This design was run with modified .lib files in place of the original ASAP7 PDK's. Gate delays, capacitances and power were changed (see the excerpt below), so these are not the results of the original ASAP7. The PDK's .lef, .gds and wire RC files are unchanged.

### config.mk
export PLATFORM = asap7
export DESIGN_NAME = fetch_sequencer
export DESIGN_NICKNAME = d
export VERILOG_FILES = /design/src/rtl/fetch_sequencer.sv
export SDC_FILE = /design/constraint.sdc
export NUM_CORES = 1
export LEC_CHECK = 0
export ABC_CLOCK_PERIOD_IN_PS = 920
export BUFFER_PORTS_ARGS = -buffer_cell BUFx2_ASAP7_75t_R
export CAP_MARGIN = 0
export CORE_MARGIN = 1.5
export CORE_UTILIZATION = 25
export CORNER = TC
export DETAILED_ROUTE_END_ITERATION = 8
export GPL_ROUTABILITY_DRIVEN = 0
export PLACE_DENSITY = 0.54
export SLEW_MARGIN = 20
export SYNTH_ARGS = -nofsm -noshare
export SYNTH_HDL_FRONTEND = slang
export SYNTH_SLANG_ARGS = --single-unit
export TC_NLDM_LIB_FILES = /design/modified/asap7sc7p5t_AO_RVT_TT_nldm_211120.lib /design/modified/asap7sc7p5t_INVBUF_RVT_TT_nldm_220122.lib /design/modified/asap7sc7p5t_OA_RVT_TT_nldm_211120.lib /design/modified/asap7sc7p5t_SIMPLE_RVT_TT_nldm_211120.lib /design/modified/asap7sc7p5t_SEQ_RVT_TT_nldm_220123.lib
### constraint.sdc
# times in ps, capacitances in fF
create_clock -name clk -period 920 [get_ports clk]
set_input_delay 92 -clock clk [delete_from_list [all_inputs] [get_ports clk]]
set_output_delay 92 -clock clk [all_outputs]
set_load 5 [all_outputs]
### src/rtl/fetch_sequencer.sv
// Instruction-fetch controller: owns the PC, issues reads to instruction memory,
// buffers words in a 2-entry queue for decode, and handles redirects and PC faults.
module fetch_sequencer #(
  parameter logic [31:0] RESET_PC   = 32'h0000_0000,
  parameter int unsigned IMEM_BYTES = 32
) (
  input  logic        clk,
  input  logic        reset_n,
  input  logic        fetch_en,
  output logic [31:0] imem_addr,
  input  logic [31:0] imem_data,
  input  logic        redirect_valid,
  input  logic [31:0] redirect_pc,
  output logic        out_valid,
  input  logic        out_ready,
  output logic [31:0] out_instr,
  output logic [31:0] out_pc,
  output logic        fault,
  output logic [31:0] fault_pc
);

  // state | meaning
  // RUN   | issuing fetches while enabled, legal and queue has room
  // FAULT | illegal PC seen; issue halted until redirect or reset
  typedef enum logic {RUN, FAULT} state_t;

  localparam logic [31:0] LAST_PC = 32'(IMEM_BYTES - 4);

  state_t      state_q, state_d;
  logic [31:0] pc;
  logic [1:0]  count;
  logic [31:0] head_instr, head_pc, tail_instr, tail_pc;
  logic        pc_legal, pop, room, issue, fault_entry;

  assign pc_legal    = (pc[1:0] == 2'b00) && (pc <= LAST_PC);
  assign out_valid   = (count != 2'd0);
  // A redirect suppresses both the pop and the issue of its cycle.
  assign pop         = out_valid && out_ready && !redirect_valid;
  assign room        = (count < 2'd2) || pop;
  assign issue       = (state_q == RUN) && fetch_en && !redirect_valid && pc_legal && room;
  assign fault_entry = (state_q == RUN) && fetch_en && !redirect_valid && !pc_legal;

  assign imem_addr = pc;
  assign out_instr = head_instr;
  assign out_pc    = head_pc;
  assign fault     = (state_q == FAULT);

  always_comb begin
    state_d = state_q;
    if (redirect_valid)   state_d = RUN;
    else if (fault_entry) state_d = FAULT;
  end

  always_ff @(posedge clk or negedge reset_n) begin
    if (!reset_n) state_q <= RUN;
    else          state_q <= state_d;
  end

  always_ff @(posedge clk or negedge reset_n) begin
    if (!reset_n) begin
      pc         <= RESET_PC;
      count      <= 2'd0;
      fault_pc   <= 32'd0;
      head_instr <= 32'd0;
      head_pc    <= 32'd0;
      tail_instr <= 32'd0;
      tail_pc    <= 32'd0;
    end else if (redirect_valid) begin
      pc    <= redirect_pc;
      count <= 2'd0;
    end else begin
      if (issue)       pc       <= pc + 32'd4;
      if (fault_entry) fault_pc <= pc;
      // Shift-form queue: head is always the oldest entry.
      case ({issue, pop})
        2'b10: begin
          if (count == 2'd0) begin
            head_instr <= imem_data;
            head_pc    <= pc;
          end else begin
            tail_instr <= imem_data;
            tail_pc    <= pc;
          end
          count <= count + 2'd1;
        end
        2'b01: begin
          head_instr <= tail_instr;
          head_pc    <= tail_pc;
          count      <= count - 2'd1;
        end
        2'b11: begin
          if (count == 2'd1) begin
            head_instr <= imem_data;
            head_pc    <= pc;
          end else begin
            head_instr <= tail_instr;
            head_pc    <= tail_pc;
            tail_instr <= imem_data;
            tail_pc    <= pc;
          end
        end
        default: ;
      endcase
    end
  end

endmodule

### asap7_excerpts/config.mk
# Excerpt of asap7/config.mk
# The design's config.mk overrides what is set with ?=.
export DONT_USE_CELLS          = *x1p*_ASAP7* *xp*_ASAP7*
export DONT_USE_CELLS          += SDF* ICG*
export IO_PLACER_H             ?= M4
export IO_PLACER_V             ?= M5
export MIN_ROUTING_LAYER       ?= M2
export MIN_CLK_ROUTING_LAYER   ?= M4
export MAX_ROUTING_LAYER       ?= M7
### asap7_excerpts/tech.lef
# Excerpt of asap7/lef/asap7_tech_1x_201209.lef
LAYER M2
  TYPE ROUTING ;
  DIRECTION HORIZONTAL ;
  WIDTH 0.018 ;
  PITCH 0.045 0.036 ;
END M2
LAYER M3
  TYPE ROUTING ;
  DIRECTION VERTICAL ;
  PITCH 0.036 ;
  WIDTH 0.018 ;
END M3
LAYER M4
  TYPE ROUTING ;
  DIRECTION HORIZONTAL ;
  PITCH 0.048 ;
  WIDTH 0.024 ;
END M4
LAYER M5
  TYPE ROUTING ;
  DIRECTION VERTICAL ;
  PITCH 0.048 ;
  WIDTH 0.024 ;
END M5
LAYER M6
  TYPE ROUTING ;
  DIRECTION HORIZONTAL ;
  PITCH 0.064 ;
  WIDTH 0.032 ;
END M6
LAYER M7
  TYPE ROUTING ;
  DIRECTION VERTICAL ;
  PITCH 0.064 ;
  WIDTH 0.032 ;
  TYPE ROUTING ;
  DIRECTION VERTICAL ;
END M7
# Excerpt of asap7/lef/asap7sc7p5t_28_R_1x_220121a.lef
SITE asap7sc7p5t
  CLASS CORE ;
  SIZE 0.054 BY 0.270 ;
END asap7sc7p5t
### asap7_excerpts/setRC.tcl
# Excerpt of asap7/setRC.tcl
# kohm/um and fF/um, for estimates until the routed wires are extracted.
set_layer_rc -layer M2 -resistance 4.62311E-02 -capacitance 1.84542E-01
set_layer_rc -layer M3 -resistance 3.63251E-02 -capacitance 1.53955E-01
set_layer_rc -layer M4 -resistance 2.03083E-02 -capacitance 1.89434E-01
set_layer_rc -layer M5 -resistance 1.93005E-02 -capacitance 1.71593E-01
set_layer_rc -layer M6 -resistance 1.18619E-02 -capacitance 1.76146E-01
set_layer_rc -layer M7 -resistance 1.25311E-02 -capacitance 1.47030E-01
set_wire_rc -signal -resistance 3.23151E-02 -capacitance 1.73323E-01
set_wire_rc -clock -resistance 5.13971E-02 -capacitance 1.44549E-01
### asap7_excerpts/modified/cells.lib
/* modified .lib (not the original values) */
/* Excerpt of the modified library that the flow read. It holds, for a selection of cell families,
   the type with the most instances after synthesis of the first run. It also covers part of the
   worst setup path after layout of the first run. Delay tables are given for some arcs of that
   path, cut to the rows and columns near its slews and loads. Further tables are examples, with
   their first few index points only. Units and nominal conditions, the same in each file, are given
   once. Everything else is left out. */
/* /design/modified/asap7sc7p5t_AO_RVT_TT_nldm_211120.lib (modified) */
library (asap7sc7p5t_AO_RVT_TT_nldm_211120) {
  delay_model : table_lookup;
  capacitive_load_unit (1,ff);
  leakage_power_unit : "1pW";
  time_unit : "1ps";
  voltage_unit : "1V";
  nom_voltage : 0.7;
  lu_table_template (delay_template_7x7_x1) {
    variable_1 : input_net_transition;
    variable_2 : total_output_net_capacitance;
  }
  cell (AO21x1_ASAP7_75t_R) {
    area : 0.08748;
    leakage_power () {
      value : 141.96;
    }
    pin (Y) {
      direction : output;
      function : "(A1 * A2) + (B)";
      max_capacitance : 46.08;
      timing () {
        related_pin : "A1";
        timing_sense : positive_unate;
        timing_type : combinational;
        cell_rise (delay_template_7x7_x1) {
          index_1 ("5, 10, 20");
          index_2 ("0.72, 1.44, 2.88");
          values ( \
            "26.4207, 31.6065, 41.0294", \
            "28.1763, 33.3595, 42.7739", \
            "31.4011, 36.5898, 46.0233" \
          );
        }
      }
    }
    pin (A1) {
      direction : input;
      capacitance : 0.600507;
    }
    pin (A2) {
      direction : input;
      capacitance : 0.615622;
    }
    pin (B) {
      direction : input;
      capacitance : 0.616396;
    }
  }
}
/* /design/modified/asap7sc7p5t_INVBUF_RVT_TT_nldm_220122.lib (modified) */
library (asap7sc7p5t_INVBUF_RVT_TT_nldm_211120) {
  lu_table_template (delay_template_7x7_x1) {
    variable_1 : input_net_transition;
    variable_2 : total_output_net_capacitance;
  }
  power_lut_template (power_template_7x7_x1) {
    variable_1 : input_transition_time;
    variable_2 : total_output_net_capacitance;
  }
  cell (BUFx2_ASAP7_75t_R) {
    area : 0.0729;
    leakage_power () {
      value : 148.704;
    }
    pin (Y) {
      direction : output;
      function : "A";
      max_capacitance : 92.16;
    }
    pin (A) {
      direction : input;
      capacitance : 0.534279;
    }
  }
  cell (BUFx3_ASAP7_75t_R) {
    area : 0.08748;
    pin (Y) {
      direction : output;
      function : "A";
      max_capacitance : 92.16;
      timing () {
        related_pin : "A";
        timing_sense : positive_unate;
        timing_type : combinational;
        cell_rise (delay_template_7x7_x1) {
          index_1 ("40, 80");
          index_2 ("5.76, 11.52, 23.04, 46.08");
          values ( \
            "55.2834, 68.7899, 95.0396, 147.018", \
            "67.6444, 81.1612, 107.46, 159.557" \
          );
        }
        cell_fall (delay_template_7x7_x1) {
          index_1 ("40, 80");
          index_2 ("11.52, 23.04, 46.08");
          values ( \
            "70.3072, 91.7952, 134.55", \
            "86.0465, 107.745, 150.518" \
          );
        }
      }
    }
    pin (A) {
      direction : input;
      capacitance : 0.62959;
    }
  }
  cell (INVx1_ASAP7_75t_R) {
    area : 0.04374;
    leakage_power () {
      value : 94.1322;
    }
    pin (Y) {
      direction : output;
      function : "!A";
      max_capacitance : 46.08;
      timing () {
        related_pin : "A";
        timing_sense : negative_unate;
        timing_type : combinational;
        cell_rise (delay_template_7x7_x1) {
          index_1 ("5, 10, 20");
          index_2 ("0.72, 1.44");
          values ( \
            "10.4989, 14.9587", \
            "13.223, 17.6562", \
            "17.6217, 23.2083" \
          );
        }
      }
      internal_power () {
        related_pin : "A";
        rise_power (power_template_7x7_x1) {
          index_1 ("5, 10");
          index_2 ("0.72, 1.44, 2.88");
          values ( \
            "0.0717298, 0.0736066, 0.0748745", \
            "0.0685798, 0.0703504, 0.0708926" \
          );
        }
      }
    }
    pin (A) {
      direction : input;
      capacitance : 0.632327;
    }
  }
}
/* /design/modified/asap7sc7p5t_OA_RVT_TT_nldm_211120.lib (modified) */
library (asap7sc7p5t_OA_RVT_TT_nldm_211120) {
  lu_table_template (delay_template_7x7_x1) {
    variable_1 : input_net_transition;
    variable_2 : total_output_net_capacitance;
  }
  power_lut_template (power_template_7x7_x1) {
    variable_1 : input_transition_time;
    variable_2 : total_output_net_capacitance;
  }
  cell (OA21x2_ASAP7_75t_R) {
    area : 0.10206;
    leakage_power () {
      value : 295.185;
    }
    pin (Y) {
      direction : output;
      function : "(A1 * B) + (A2 * B)";
      max_capacitance : 92.16;
      timing () {
        related_pin : "A2";
        timing_sense : positive_unate;
        timing_type : combinational;
        cell_fall (delay_template_7x7_x1) {
          index_1 ("80, 160, 320");
          index_2 ("1.44, 2.88, 5.76");
          values ( \
            "61.8179, 67.1424, 75.7356", \
            "79.2566, 84.9774, 94.0343", \
            "102.93, 109.376, 119.182" \
          );
        }
      }
      internal_power () {
        related_pin : "B";
        when : "(!A1 * A2)";
        rise_power (power_template_7x7_x1) {
          index_1 ("5, 10, 20");
          index_2 ("1.44, 2.88, 5.76");
          values ( \
            "0.125291, 0.131346, 0.137489", \
            "0.12262, 0.128492, 0.134792", \
            "0.119602, 0.12232, 0.129163" \
          );
        }
      }
    }
    pin (A1) {
      direction : input;
      capacitance : 0.748823;
    }
    pin (A2) {
      direction : input;
      capacitance : 0.789603;
    }
    pin (B) {
      direction : input;
      capacitance : 0.773083;
    }
  }
}
/* /design/modified/asap7sc7p5t_SIMPLE_RVT_TT_nldm_211120.lib (modified) */
library (asap7sc7p5t_SIMPLE_RVT_TT_nldm_211120) {
  lu_table_template (delay_template_7x7_x1) {
    variable_1 : input_net_transition;
    variable_2 : total_output_net_capacitance;
  }
  cell (AND3x1_ASAP7_75t_R) {
    area : 0.08748;
    leakage_power () {
      value : 89.6764;
    }
    pin (Y) {
      direction : output;
      function : "(A * B * C)";
      max_capacitance : 46.08;
    }
    pin (A) {
      direction : input;
      capacitance : 0.802067;
    }
    pin (B) {
      direction : input;
      capacitance : 0.7521;
    }
    pin (C) {
      direction : input;
      capacitance : 0.751114;
    }
  }
  cell (AND3x2_ASAP7_75t_R) {
    area : 0.10206;
    pin (Y) {
      direction : output;
      function : "(A * B * C)";
      max_capacitance : 92.16;
      timing () {
        related_pin : "A";
        timing_sense : positive_unate;
        timing_type : combinational;
        cell_rise (delay_template_7x7_x1) {
          index_1 ("40, 80");
          index_2 ("11.52, 23.04");
          values ( \
            "105.011, 145.473", \
            "120.54, 161.061" \
          );
        }
      }
    }
    pin (A) {
      direction : input;
      capacitance : 0.803023;
    }
    pin (B) {
      direction : input;
      capacitance : 0.749095;
    }
    pin (C) {
      direction : input;
      capacitance : 0.794395;
    }
  }
  cell (AND4x1_ASAP7_75t_R) {
    area : 0.10206;
    pin (Y) {
      direction : output;
      function : "(A * B * C * D)";
      max_capacitance : 46.08;
      timing () {
        related_pin : "B";
        timing_sense : positive_unate;
        timing_type : combinational;
        cell_rise (delay_template_7x7_x1) {
          index_1 ("10, 20, 40");
          index_2 ("2.88, 5.76, 11.52");
          values ( \
            "69.9501, 91.3651, 131.606", \
            "73.7111, 95.0767, 135.35", \
            "81.2357, 102.747, 143.054" \
          );
        }
      }
    }
    pin (A) {
      direction : input;
      capacitance : 0.808683;
    }
    pin (B) {
      direction : input;
      capacitance : 0.751429;
    }
    pin (C) {
      direction : input;
      capacitance : 0.747053;
    }
    pin (D) {
      direction : input;
      capacitance : 0.772179;
    }
  }
  cell (NAND2x1_ASAP7_75t_R) {
    area : 0.08748;
    leakage_power () {
      value : 135.029;
    }
    pin (Y) {
      direction : output;
      function : "(!A) + (!B)";
      max_capacitance : 46.08;
      timing () {
        related_pin : "A";
        timing_sense : negative_unate;
        timing_type : combinational;
        cell_rise (delay_template_7x7_x1) {
          index_1 ("5, 10");
          index_2 ("0.72, 1.44, 2.88");
          values ( \
            "13.3865, 17.2103, 24.6684", \
            "15.5993, 19.5487, 26.9819" \
          );
        }
      }
    }
    pin (A) {
      direction : input;
      capacitance : 1.03969;
    }
    pin (B) {
      direction : input;
      capacitance : 1.03985;
    }
  }
  cell (NOR2x1_ASAP7_75t_R) {
    area : 0.08748;
    leakage_power () {
      value : 85.3453;
    }
    pin (Y) {
      direction : output;
      function : "(!A * !B)";
      max_capacitance : 46.08;
      timing () {
        related_pin : "A";
        timing_sense : negative_unate;
        timing_type : combinational;
        cell_fall (delay_template_7x7_x1) {
          index_1 ("80, 160, 320");
          index_2 ("0.72, 1.44");
          values ( \
            "45.5447, 54.6998", \
            "61.5571, 74.1182", \
            "84.2976, 101.13" \
          );
        }
      }
    }
    pin (A) {
      direction : input;
      capacitance : 0.951292;
    }
    pin (B) {
      direction : input;
      capacitance : 0.966321;
    }
  }
  cell (OR3x1_ASAP7_75t_R) {
    area : 0.08748;
    leakage_power () {
      value : 100.762;
    }
    pin (Y) {
      direction : output;
      function : "(A) + (B) + (C)";
      max_capacitance : 46.08;
      timing () {
        related_pin : "A";
        timing_sense : positive_unate;
        timing_type : combinational;
        cell_rise (delay_template_7x7_x1) {
          index_1 ("5, 10");
          index_2 ("0.72, 1.44, 2.88");
          values ( \
            "21.6867, 26.6749, 36.1545", \
            "24.4181, 29.3969, 38.8915" \
          );
        }
      }
    }
    pin (A) {
      direction : input;
      capacitance : 0.644745;
    }
    pin (B) {
      direction : input;
      capacitance : 0.602838;
    }
    pin (C) {
      direction : input;
      capacitance : 0.603149;
    }
  }
  cell (TIEHIx1_ASAP7_75t_R) {
    area : 0.04374;
    leakage_power () {
      value : 0.832991;
    }
    pin (H) {
      direction : output;
      function : "1";
    }
  }
}
/* /design/modified/asap7sc7p5t_SEQ_RVT_TT_nldm_220123.lib (modified) */
library (asap7sc7p5t_SEQ_RVT_TT_nldm_220123) {
  lu_table_template (delay_template_7x7) {
    variable_1 : input_net_transition;
    variable_2 : total_output_net_capacitance;
  }
  power_lut_template (passive_power_template_7x1) {
    variable_1 : input_transition_time;
  }
  cell (DFFASRHQNx1_ASAP7_75t_R) {
    area : 0.37908;
    leakage_power () {
      value : 409.748;
    }
    pin (QN) {
      direction : output;
      function : "IQN";
      max_capacitance : 46.08;
      timing () {
        related_pin : "CLK";
        timing_sense : non_unate;
        timing_type : rising_edge;
        cell_rise (delay_template_7x7) {
          index_1 ("20, 40, 80");
          index_2 ("1.44, 2.88");
          values ( \
            "104.666, 119.16", \
            "114.124, 128.636", \
            "127.558, 142.07" \
          );
        }
      }
    }
    pin (CLK) {
      direction : input;
      capacitance : 0.444383;
      internal_power () {
        when : "(!D * !RESETN * !SETN * !QN)";
        rise_power (passive_power_template_7x1) {
          index_1 ("5, 10");
          values ( \
            "0.216281, 0.213927" \
          );
        }
      }
    }
    pin (D) {
      direction : input;
      capacitance : 0.539212;
    }
    pin (RESETN) {
      direction : input;
      capacitance : 0.710198;
    }
    pin (SETN) {
      direction : input;
      capacitance : 1.03627;
    }
    ff (IQN,IQNN) {
      clear : "!SETN";
      clocked_on : "CLK";
      next_state : "!D";
      preset : "!RESETN";
    }
  }
}
(results with the modified .lib)
Cells and area after synthesis of the first run, for the excerpt's cell types
{"cell_type": "DFFASRHQNx1", "n": 195, "total_area_um2": 73.921}
{"cell_type": "INVx1", "n": 168, "total_area_um2": 7.348}
{"cell_type": "AO21x1", "n": 72, "total_area_um2": 6.299}
{"cell_type": "OA21x2", "n": 70, "total_area_um2": 7.144}
{"cell_type": "BUFx2", "n": 46, "total_area_um2": 3.353}
{"cell_type": "NOR2x1", "n": 45, "total_area_um2": 3.937}
{"cell_type": "OR3x1", "n": 35, "total_area_um2": 3.062}
{"cell_type": "AND3x1", "n": 32, "total_area_um2": 2.799}
{"cell_type": "AND4x1", "n": 9, "total_area_um2": 0.919}
{"cell_type": "BUFx3", "n": 9, "total_area_um2": 0.787}
{"cell_type": "NAND2x1", "n": 3, "total_area_um2": 0.262}
{"cell_type": "AND3x2", "n": 2, "total_area_um2": 0.204}
{"cell_type": "TIEHIx1", "n": 1, "total_area_um2": 0.044}
{"cell_type": "other types (20)", "n": 213, "total_area_um2": 31.332}
{"cell_type": "all cells", "n": 900, "total_area_um2": 141.411}

Worst setup path after layout of the first run, arc by arc
Loads are pin plus wire capacitance. Wire resistance can move a delay away from a plain table lookup.
{"block": "layout_path_start", "kind": "register to register", "launch_clk_at_ps": 150.7}
{"cell_type": "DFFASRHQNx1", "pins": "CLK to QN", "edge_in_out": "rise to rise", "wire_delay_in_ps": 0.0, "in_slew_ps": 26.1, "load_fF": 2.75, "cell_delay_ps": 120.6, "out_arrival_ps": 271.3}
{"cell_type": "AND4x1", "pins": "A to Y", "edge_in_out": "rise to rise", "wire_delay_in_ps": 0.2, "in_slew_ps": 65.4, "load_fF": 1.13, "cell_delay_ps": 73.6, "out_arrival_ps": 345.1}
{"cell_type": "AND4x1", "pins": "B to Y", "edge_in_out": "rise to rise", "wire_delay_in_ps": 0.2, "in_slew_ps": 33.1, "load_fF": 3.31, "cell_delay_ps": 81.4, "out_arrival_ps": 426.6}
{"cell_type": "BUFx3", "pins": "A to Y", "edge_in_out": "rise to rise", "wire_delay_in_ps": 1.1, "in_slew_ps": 65.7, "load_fF": 11.59, "cell_delay_ps": 75.9, "out_arrival_ps": 503.5}
{"cell_type": "AND3x2", "pins": "A to Y", "edge_in_out": "rise to rise", "wire_delay_in_ps": 2.3, "in_slew_ps": 69.6, "load_fF": 21.46, "cell_delay_ps": 146.3, "out_arrival_ps": 652.1}
{"cell_type": "NOR2x1", "pins": "A to Y", "edge_in_out": "rise to fall", "wire_delay_in_ps": 0.5, "in_slew_ps": 190.6, "load_fF": 0.67, "cell_delay_ps": 64.9, "out_arrival_ps": 717.5}
{"cell_type": "BUFx3", "pins": "A to Y", "edge_in_out": "fall to fall", "wire_delay_in_ps": 0.0, "in_slew_ps": 68.9, "load_fF": 34.95, "cell_delay_ps": 115.3, "out_arrival_ps": 832.9}
{"cell_type": "OA21x2", "pins": "A2 to Y", "edge_in_out": "fall to fall", "wire_delay_in_ps": 16.0, "in_slew_ps": 166.0, "load_fF": 0.62, "cell_delay_ps": 76.9, "out_arrival_ps": 925.7}
{"block": "layout_path_end", "arrival_time_ps": 925.8, "t_required_ps": 1054.7, "path_slack_ps": 128.9}

(results with the modified .lib)
==> results of run 1 <==
[worst register-to-register path, delay by kind of cell, from the launching register on]
kind	cells	stage delay, ps
compound gates	1	93
buf+inv	2	192
flops	1	121
simple gates	4	369
[cell usage in the layout (no fill, tap or decap), drive strengths merged]
master	synthesis	layout
OR3	35	35
AND2	7	7
DFFASRHQN	195	195
NOR3	35	35
INV	169	175
AOI22	2	2
OR2	34	34
AO22	1	1
OA31	32	32
BUF	67	339
OAI22	29	29
AND4	9	9
AO31	1	1
AO32	25	25
AND3	34	34
TIEHI	1	195
NAND2	3	3
AOI211	1	1
NOR2	56	56
OA211	2	2
AOI21	4	4
AND5	12	12
OA21	70	70
AO21	72	72
AO221	4	4
[worst paths after layout]
kind / from / endpoint / slack, ps
setup reg to reg: imem_addr[31]$_DFFE_PN0P_ / fault_pc[4]$_DFFE_PN0P_ / 129
max in group asynchronous: reset_n / out_instr[2]$_DFFE_PN0P_ / 801
hold reg to reg: tail_pc[12]$_DFFE_PN0P_ / out_pc[12]$_DFFE_PN0P_ / 97
min in group asynchronous: reset_n / imem_addr[7]$_DFFE_PN0P_ / 18
setup / recovery: imem_addr[31]$_DFFE_PN0P_ / fault_pc[4]$_DFFE_PN0P_ / 129
hold / removal: imem_data[21] / tail_instr[21]$_DFFE_PN0P_ / 11
[area by class of cell]
class	count	area, um2
multi-input cells	468	53.8
well taps	174	5.07
flip-flops and latches	195	73.9
clock buffers	23	6.69
fillers	2583	378
clock inverters	6	0.437
tie cells	195	8.53
repair buffers	316	24.1
inverters	169	7.44
[power by group]
part | leakage [nW] | internal, W | switching, W
logic | 119 | 0.0000358 | 0.0000648
registers | 48.4 | 0.000163 | 0.00000731
clock network | 12.3 | 0.000165 | 0.0000992
[layer usage]
| layer | track usage [%] | up-vias | wire (um) |
|---|---|---|---|
| M7 | 0 | - | 0 |
| M6 | 0 | 0 | 0 |
| M5 | 1.92 | 2 | 137 |
| M4 | 3.12 | 111 | 373 |
| M3 | 11.4 | 570 | 1650 |
| M2 | 14.5 | 5675 | 1460 |
| M1 | - | 3727 | - |
[sequential cells by signal, indices dropped and copies added, names as in the netlist]
signal      flops
out_pc         32
count           2
imem_addr      32
tail_pc        32
fault           1
tail_instr     32
out_instr      32
fault_pc       32
[timing repair]
item	in CTS	in global routing
setup endpoints to repair	0	0
hold buffers	92	0
endpoints found under the hold margin	114	0
[logic make-up after synthesis]
kind of cell,Yosys count,share of synthesized area [%]
buffers and inverters,236,9.66
AND/OR/NAND/NOR,225,17.0
flip-flops,195,52.3
AO/OA/AOI/OAI,243,21.0
other,1,0.0309
[through the flow]
stage / utilization (%) / cell area (um2) / instances / hold slack, ps
CTS: 32.2 / 180 / 1546 / 0.837
floorplan: - / 150 / 1094 / 56.0
finish: 32.2 / 180 / 1546 / 11.0
global route: 32.2 / 180 / 1546 / 1.29
global placement: 29.7 / 166 / 1425 / 104
detailed placement: 29.7 / 166 / 1425 / 103
==> run_results.csv, run 1 <==
group,metric,value,unit
synthesis,ys.flop_type,"DFFASRHQNx1",
timing,setup_slack,129,ps
final_layout,finalNetCount,1431,
critical_path,critPathCaptureType,"flip-flop",
final_layout,syn2layout_area_growth,27.3,%
global_route,grt-ovfl-total,0,
timing,slew_viol_final,0,
timing,rsz0062_at_grt,"false",
global_route,grt_usage,6.26,%
routing,drt-pass1-iter-count,4,
synthesis,ys_ff_latch,195,
critical_path,critPathMaxFanout,33,
clock_network,root_buffer,"BUFx8",
critical_path,required,1055,ps
place,hpwl,2500,um
clock_network,clockBufferDepth,2,
synthesis,yosys.area.top_type,"DFFASRHQNx1",
final_layout,post_route_cells_drive_above_1_share,37.2,%
die,coreArea,558,um2
clock_network,path_clk_slew,27,ps
die,pin_count,199,
critical_path,crit_family,"simple AND/OR/NAND/NOR gates",
timing,period_minus_slack,791,ps
power_and_ir_drop,ir_worst_vdd,1.16,mV
power_and_ir_drop,power,0.000536,W
synthesis,synth_most_common_cell,"DFFASRHQNx1",
routing,via_per_inst,6.52,
synthesis,synth_area_per_cell,0.157,um2
routing,drt_wl_total,3620,um
power_and_ir_drop,power_leakage,179,nW
clock_network,cts_tree,"built",
die,dieArea,717,um2
global_route,grt_max_degree,63,
critical_path,critPathArrivalTime,926,ps
routing,drtIter0Drc,251,
synthesis,yosysTopAreaCellShare,52.3,%
synthesis,synth_area_leaders,"DFFASRHQNx1, INVx1, OA21x2",
clock_network,post_cts.repair.setup_buffers,0,
critical_path,cp_cell_sequence,"AND4x1, AND4x1, BUFx3, AND3x2, NOR2x1, BUFx3, OA21x2",
place,port_buffers,198,
synthesis,ys.warnings.count,1,
synthesis,synth_area,141,um2
synthesis,syn_inst,900,
critical_path,cp_slowest_cell,"AND3x2",
synthesis,synthArstFlopShare,100,%
place,post-place-ws,133,ps
critical_path,cpPeakStageDelay,146,ps
critical_path,cp.depth,7,
die,core.rowCount,87,
synthesis,ys_seq_area_share,52.3,%
timing,setup_viol,0,
timing,finalSetupTns,0,ps
timing,clock.fmax,1260,MHz
global_route,grt_first_pass_wirelength,5490,um
timing,worst_clock_skew,15.4,ps
hold_path,hold_class,"in -> reg",
routing,wl_per_cell,2.34,um
clock_network,insertion_delay,154,ps
timing,hold_viol,0,
clock_network,cts.sinks,195,
clock_network,cts_buffers,17,
timing,relSlewSlack,23.1,%
routing,drc,0,
die,die_w,26.8,um
outcome,status,"finished, final reports clean",
die,die_y,26.8,um
routing,vias,10100,
timing,fin_crit_sh,86.0,%
die,floorplan.initialDensity,25.3,%
synthesis,yosys-top-cells-count,"DFFASRHQNx1, INVx1, AO21x1",
critical_path,cp-start-kind,"flip-flop",
hold_path,hold_depth,3,
final_layout,antenna_cells,0,
critical_path,reg2reg_depth,7,
routing,ant_nets,0,
critical_path,crit_type,"reg -> reg",
timing,worst_pin_slew,246,ps
clock_network,h-tree-depth,4,
global_route,grt_pass1_vias,9477,
critical_path,cp_num_buf_inv,2,
synthesis,ys_types,33,
power_and_ir_drop,power_density,2980,nW/um2
run,drv_cap,0,
(Power assumes the default switching activity.)
==> run 2: changes to the inputs <==
--- a/config.mk
+++ b/config.mk
@@ -6,14 +6,16 @@
 export NUM_CORES = 1
 export LEC_CHECK = 0
 export ABC_CLOCK_PERIOD_IN_PS = 920
-export BUFFER_PORTS_ARGS = -buffer_cell BUFx2_ASAP7_75t_R
 export CAP_MARGIN = 0
+export CELL_PAD_IN_SITES_DETAIL_PLACEMENT = 1
+export CELL_PAD_IN_SITES_GLOBAL_PLACEMENT = 2
 export CORE_MARGIN = 1.5
 export CORE_UTILIZATION = 25
 export CORNER = TC
 export DETAILED_ROUTE_END_ITERATION = 8
+export DONT_BUFFER_PORTS = 1
 export GPL_ROUTABILITY_DRIVEN = 0
-export PLACE_DENSITY = 0.54
+export PLACE_DENSITY = 0.63
 export SLEW_MARGIN = 20
 export SYNTH_ARGS = -nofsm -noshare
 export SYNTH_HDL_FRONTEND = slang
(results with the modified .lib)
==> run 2 against run 1 <==
Compared with the run above: first-iteration DRC count shrank 13%; maximum frequency increased by 0.28%; sequential cell count unchanged; power decreased by 0.12%; clock power rose by 4%; global-route usage rose by 0.51 points; utilization decreased by 0.74 points; worst hold slack worse by 0.87 ps; register-to-register slack improved by 2 ps; clock-buffer cell count decreased by 2; critical endpoint is now tail_instr[4]$_DFFE_PN0P_; largest cell class unchanged.
==> run_results.csv, run 2 (synthesis gave the netlist of run 1 again) <==
group,metric,value,unit
routing,drt-pass1-iter-count,4,
clock_network,insertion_delay,153,ps
final_layout,syn2layout_area_growth,24.4,%
timing,worst_clock_skew,12.5,ps
critical_path,cp-start-kind,"flip-flop",
critical_path,cp_slowest_cell,"AND5x2",
critical_path,cp_cell_sequence,"AND4x1, AND5x2, AND5x2, BUFx3, NAND2x1, BUFx3, OA21x2, BUFx2",
global_route,grt-ovfl-total,0,
global_route,grt_usage,6.77,%
die,die_y,26.8,um
final_layout,fillers,2987,
critical_path,crit_type,"reg -> reg",
global_route,use_m2,13.7,%
routing,wl_per_cell,2.70,um
place,port_buffers,0,
hold_path,hold_class,"in -> reg",
final_layout,final_cells,1467,
timing,relSlewSlack,26.7,%
global_route,grt_use_m4,4.22,%
die,die_w,26.8,um
final_layout,finalNetCount,1349,
die,dieArea,717,um2
clock_network,clockBufferDepth,2,
run,drv_cap,0,
global_route,grt_max_degree,196,
die,coreArea,558,um2
die,core.rowCount,87,
clock_network,postCtsHoldBufs,198,
timing,rsz0062_at_grt,"false",
global_route,grt_pass1_vias,9374,
timing,setup_viol,0,
critical_path,critPathCaptureType,"flip-flop",
clock_network,root_buffer,"BUFx8",
routing,via_per_inst,6.79,
final_layout,post_route_cells_drive_above_1_share,33.3,%
routing,vias,9957,
power_and_ir_drop,power_leakage,175,nW
power_and_ir_drop,power_density,3040,nW/um2
global_route,grt_first_pass_wirelength,5810,um
clock_network,h-tree-depth,4,
timing,clock.fmax,1270,MHz
critical_path,rrSetupSlack,131,ps
clock_network,cts_buffers,17,
critical_path,cpPeakStageDelay,126,ps
place,placed_cells,1226,
routing,ant_nets,0,
routing,drt_wl_total,3960,um
global_route,grt_util_m3,13.0,%
clock_network,post_cts.repair.setup_buffers,0,
final_layout,final_cell_mix,"BUFx2, DFFASRHQNx1, TIEHIx1",
critical_path,critPathArrivalTime,930,ps
power_and_ir_drop,ir_worst_vdd,1.02,mV
final_layout,final_common_cell,"BUFx2",
outcome,status,"finished, final reports clean",
timing,worst_pin_slew,235,ps
final_layout,regArea,73.9,um2
die,floorplan.initialDensity,25.3,%
routing,drc,0,
final_layout,antenna_cells,0,
clock_network,path_clk_slew,28,ps
die,pin_count,199,
final_layout,multi_input_area,53.8,um2
clock_network,cts_tree,"built",
clock_network,cts.sinks,195,
critical_path,required,1061,ps
timing,fin_crit_sh,85.8,%
timing,period_minus_slack,789,ps
critical_path,critPathMaxFanout,35,
timing,finalSetupTns,0,ps
global_route,gr-max-usage-layer,"M2",
timing,hold_viol,0,
timing,slew_viol_final,0,
place,hpwl,2540,um
routing,drtIter0Drc,218,
-- run 2: area by class of cell --
type | instances | share of cell area [%]
Sequential cell | 195 | 42.0
Multi-Input combinational cell | 468 | 30.6
Timing Repair Buffer | 234 | 10.9
Tie cell | 195 | 4.85
Inverter | 169 | 4.23
Clock buffer | 21 | 3.66
Tap cell | 174 | 2.89
Clock inverter | 11 | 0.879
-- run 2: per-layer routing --
layer,wire length [um],vias to the layer above
M1,-,3566
M2,1450,5723
M3,1860,530
M4,469,138
M5,180,0
M6,0,0
M7,0,-
-- run 2: final timing paths --
check                                          startpoint  depth (start not counted)                        end
worst max-delay path            imem_addr[17]$_DFFE_PN0P_                          8  tail_instr[4]$_DFFE_PN0P_
worst min-delay path                         imem_data[7]                          3   out_instr[7]$_DFFE_PN0P_
worst max register to register  imem_addr[17]$_DFFE_PN0P_                          8  tail_instr[4]$_DFFE_PN0P_
worst min register to register    tail_pc[15]$_DFFE_PN0P_                          1     out_pc[15]$_DFFE_PN0P_
max in group asynchronous                         reset_n                          5  imem_addr[12]$_DFFE_PN0P_
min in group asynchronous                         reset_n                          4  out_instr[11]$_DFFE_PN0P_
-- run 2: power breakdown --
group,leakage [nW],switching [W],internal (W)
logic,112,0.0000613,0.0000285
registers,48.4,0.00000725,0.000163
clock network,13.6,0.000112,0.000163
-- run 2: metrics by stage --
| stage | worst slack, ps | hold slack [ps] | cell area, um2 | power [W] | utilization, % |
|---|---|---|---|---|---|
| 2_1_floorplan | 329 | 56.0 | 150 | 0.000236 | - |
| 3_3_place_gp | 168 | 64.4 | 151 | 0.000241 | 27.1 |
| 3_5_place_dp | 163 | 63.8 | 151 | 0.000241 | 27.1 |
| 4_1_cts | 131 | 0.0152 | 174 | 0.000538 | 31.1 |
| 5_1_grt | 102 | 0.00934 | 176 | 0.000554 | 31.5 |
| 6_report | 131 | 10.2 | 176 | 0.000535 | 31.5 |
-- run 2: worst max-delay path: cells and delay by family (launching register included) --
kind | cells | cell delay, ps
DFF | 1 | 122
and+or+nand+nor | 4 | 329
buffers and inverters | 3 | 220
AOI/OAI and AO/OA | 1 | 78
==> run 3: changes to the inputs <==
--- a/config.mk
+++ b/config.mk
@@ -6,6 +6,7 @@
 export NUM_CORES = 1
 export LEC_CHECK = 0
 export ABC_CLOCK_PERIOD_IN_PS = 920
+export BUFFER_PORTS_ARGS = -buffer_cell BUFx2_ASAP7_75t_R
 export CAP_MARGIN = 0
 export CELL_PAD_IN_SITES_DETAIL_PLACEMENT = 1
 export CELL_PAD_IN_SITES_GLOBAL_PLACEMENT = 2
@@ -13,9 +14,8 @@
 export CORE_UTILIZATION = 25
 export CORNER = TC
 export DETAILED_ROUTE_END_ITERATION = 8
-export DONT_BUFFER_PORTS = 1
 export GPL_ROUTABILITY_DRIVEN = 0
-export PLACE_DENSITY = 0.63
+export PLACE_DENSITY = 0.68
 export SLEW_MARGIN = 20
 export SYNTH_ARGS = -nofsm -noshare
 export SYNTH_HDL_FRONTEND = slang
(results with the modified .lib)
==> run 3 against run 2 <==
Compared with the run above: final cell count grew 5.9%; worst hold slack lost 4.8 ps; utilization grew 1.1 points; clock power shrank 3%; setup slack gained 40 ps; wire length shrank 2.8%; clock-buffer cell count shrank 2; critical endpoint is now tail_instr[24]$_DFFE_PN0P_; largest power group unchanged; highest routed layer unchanged; power grew 0.89%; clock skew shrank 1.9 ps; die area is the same; non-clock buffer count grew 86.
==> run_results.csv, run 3 (synthesis gave the netlist of run 1 again) <==
group,metric,value,unit
timing,clock.fmax,1330,MHz
power_and_ir_drop,ir_worst_vdd,1.18,mV
critical_path,cp_cell_sequence,"AND4x1, AND5x2, AND5x2, BUFx6f, NAND2x1, BUFx3, OA21x2",
die,die_w,26.8,um
die,pin_count,199,
critical_path,crit_family,"simple AND/OR/NAND/NOR gates",
die,core.rowCount,87,
global_route,grt_usage,6.58,%
power_and_ir_drop,power_density,2960,nW/um2
routing,via_per_inst,6.67,
routing,vias,10400,
final_layout,finalNetCount,1435,
power_and_ir_drop,power,0.000540,W
power_and_ir_drop,switching_share,34.8,%
hold_path,hold_class,"in -> async",
timing,worst_pin_slew,231,ps
power_and_ir_drop,seq_power_share,31.6,%
final_layout,syn2layout_area_growth,28.9,%
power_and_ir_drop,p_int,0.000352,W
timing,rsz0062_at_grt,"false",
clock_network,path_clk_slew,28,ps
critical_path,crit_path_frequent_cell,"AND5x2",
place,post-place-ws,179,ps
final_layout,final_common_cell,"BUFx2",
routing,ant_nets,0,
clock_network,postCtsHoldBufs,91,
timing,relSlewSlack,27.8,%
clock_network,clockBufferDepth,2,
clock_network,cts_tree,"built",
timing,finalSetupTns,0,ps
clock_network,cts_buffers,17,
outcome,status,"finished, final reports clean",
routing,drt_wl_total,3850,um
critical_path,crit_type,"reg -> reg",
timing,worst_clock_skew,10.6,ps
clock_network,cts.sinks,195,
global_route,grt-ovfl-total,0,
critical_path,cp_slowest_cell,"AND5x2",
die,die_y,26.8,um
global_route,grt_pass1_vias,9751,
critical_path,cpPeakStageDelay,130,ps
critical_path,reg2reg_depth,7,
timing,period_minus_slack,749,ps
global_route,grt_max_degree,75,
final_layout,post_route_cells_drive_above_1_share,37.5,%
timing,fin_crit_sh,81.4,%
critical_path,cp-start-kind,"flip-flop",
critical_path,required,1057,ps
timing,slew_viol_final,0,
power_and_ir_drop,combinationalPowerShare,18.9,%
critical_path,critPathMaxFanout,41,
global_route,grt_first_pass_wirelength,5740,um
critical_path,cp.depth,7,
routing,wl_per_cell,2.48,um
timing,setup_slack,171,ps
routing,drtIter0Drc,236,
place,postPlaceCellArea,166,um2
power_and_ir_drop,switching_power,0.000188,W
critical_path,cp_num_buf_inv,2,
routing,drc,0,
clock_network,insertion_delay,151,ps
routing,drt-pass1-iter-count,5,
die,dieArea,717,um2
die,floorplan.initialDensity,25.3,%
power_and_ir_drop,pwr-share-clk,49.6,%
final_layout,antenna_cells,0,
timing,hold_viol,0,
clock_network,post_cts.repair.setup_buffers,0,
die,coreArea,558,um2
clock_network,h-tree-depth,4,
run,drv_cap,0,
final_layout,fin_area,182,um2
clock_network,root_buffer,"BUFx8",
critical_path,critPathArrivalTime,886,ps
timing,setup_viol,0,
critical_path,critPathCaptureType,"flip-flop",
place,hpwl,2640,um
final_layout,final_cell_mix,"BUFx2, DFFASRHQNx1, TIEHIx1",
power_and_ir_drop,power_leakage,182,nW
place,port_buffers,198,
run 3: changes by cell type in the layout (fill, tap and decap cells not counted), sizes merged:
cell	before	now
INV	178	175
BUF	255	339
CKINVDC	2	7
run 3: power by group through the flow:
stage | registers [W] | logic (W) | clock network [W]
global placement | 0.000175 | 0.0000947 | 0
detailed placement | 0.000176 | 0.0000949 | 0
floorplan | 0.000174 | 0.0000614 | 0
finish | 0.000170 | 0.000102 | 0.000268
global route | 0.000171 | 0.000107 | 0.000281
CTS | 0.000171 | 0.000102 | 0.000274
run 3: worst paths after layout:
check	endpoint	start	slack, ps
setup / recovery	tail_instr[24]$_DFFE_PN0P_	imem_addr[19]$_DFFE_PN0P_	171
hold / removal	fault_pc[31]$_DFFE_PN0P_	reset_n	5
setup reg to reg	tail_instr[24]$_DFFE_PN0P_	imem_addr[19]$_DFFE_PN0P_	171
hold reg to reg	out_pc[12]$_DFFE_PN0P_	tail_pc[12]$_DFFE_PN0P_	98
max in group asynchronous	out_pc[1]$_DFFE_PN0P_	reset_n	761
min in group clk	imem_addr[2]$_DFFE_PN0P_	redirect_pc[2]	9
run 3: cell type report:
class / instances / area, um2
clock buffer: 19 / 5.95
clock inverter: 13 / 2.74
fill: 3079 / 376
inverter: 169 / 7.44
multi-input combinational: 468 / 53.8
sequential: 195 / 73.9
tap: 174 / 5.07
tie: 195 / 8.53
timing repair buffer: 320 / 24.8
run 3: stage by stage:
| step | std cells | utilization (%) | hold slack, ps |
|---|---|---|---|
| final | 1553 | 32.7 | 5.34 |
| after global routing | 1553 | 32.7 | 0.795 |
| after CTS | 1551 | 32.6 | 0.688 |
| after detailed placement | 1428 | 29.8 | 104 |
| after global placement | 1426 | 29.8 | 104 |
| after floorplan | 1094 | - | 56.0 |
run 3: metal layers:
layer  track usage [%]  wire, um
M5                2.01       139
M4                3.24       373
M2                14.9      1590
M7                   0         0
M3                12.3      1750
M6                   0         0
run 3: worst min-delay path: stages:
cell and delay [ps]:
BUFx2 24, BUFx8 43, BUFx6f 53
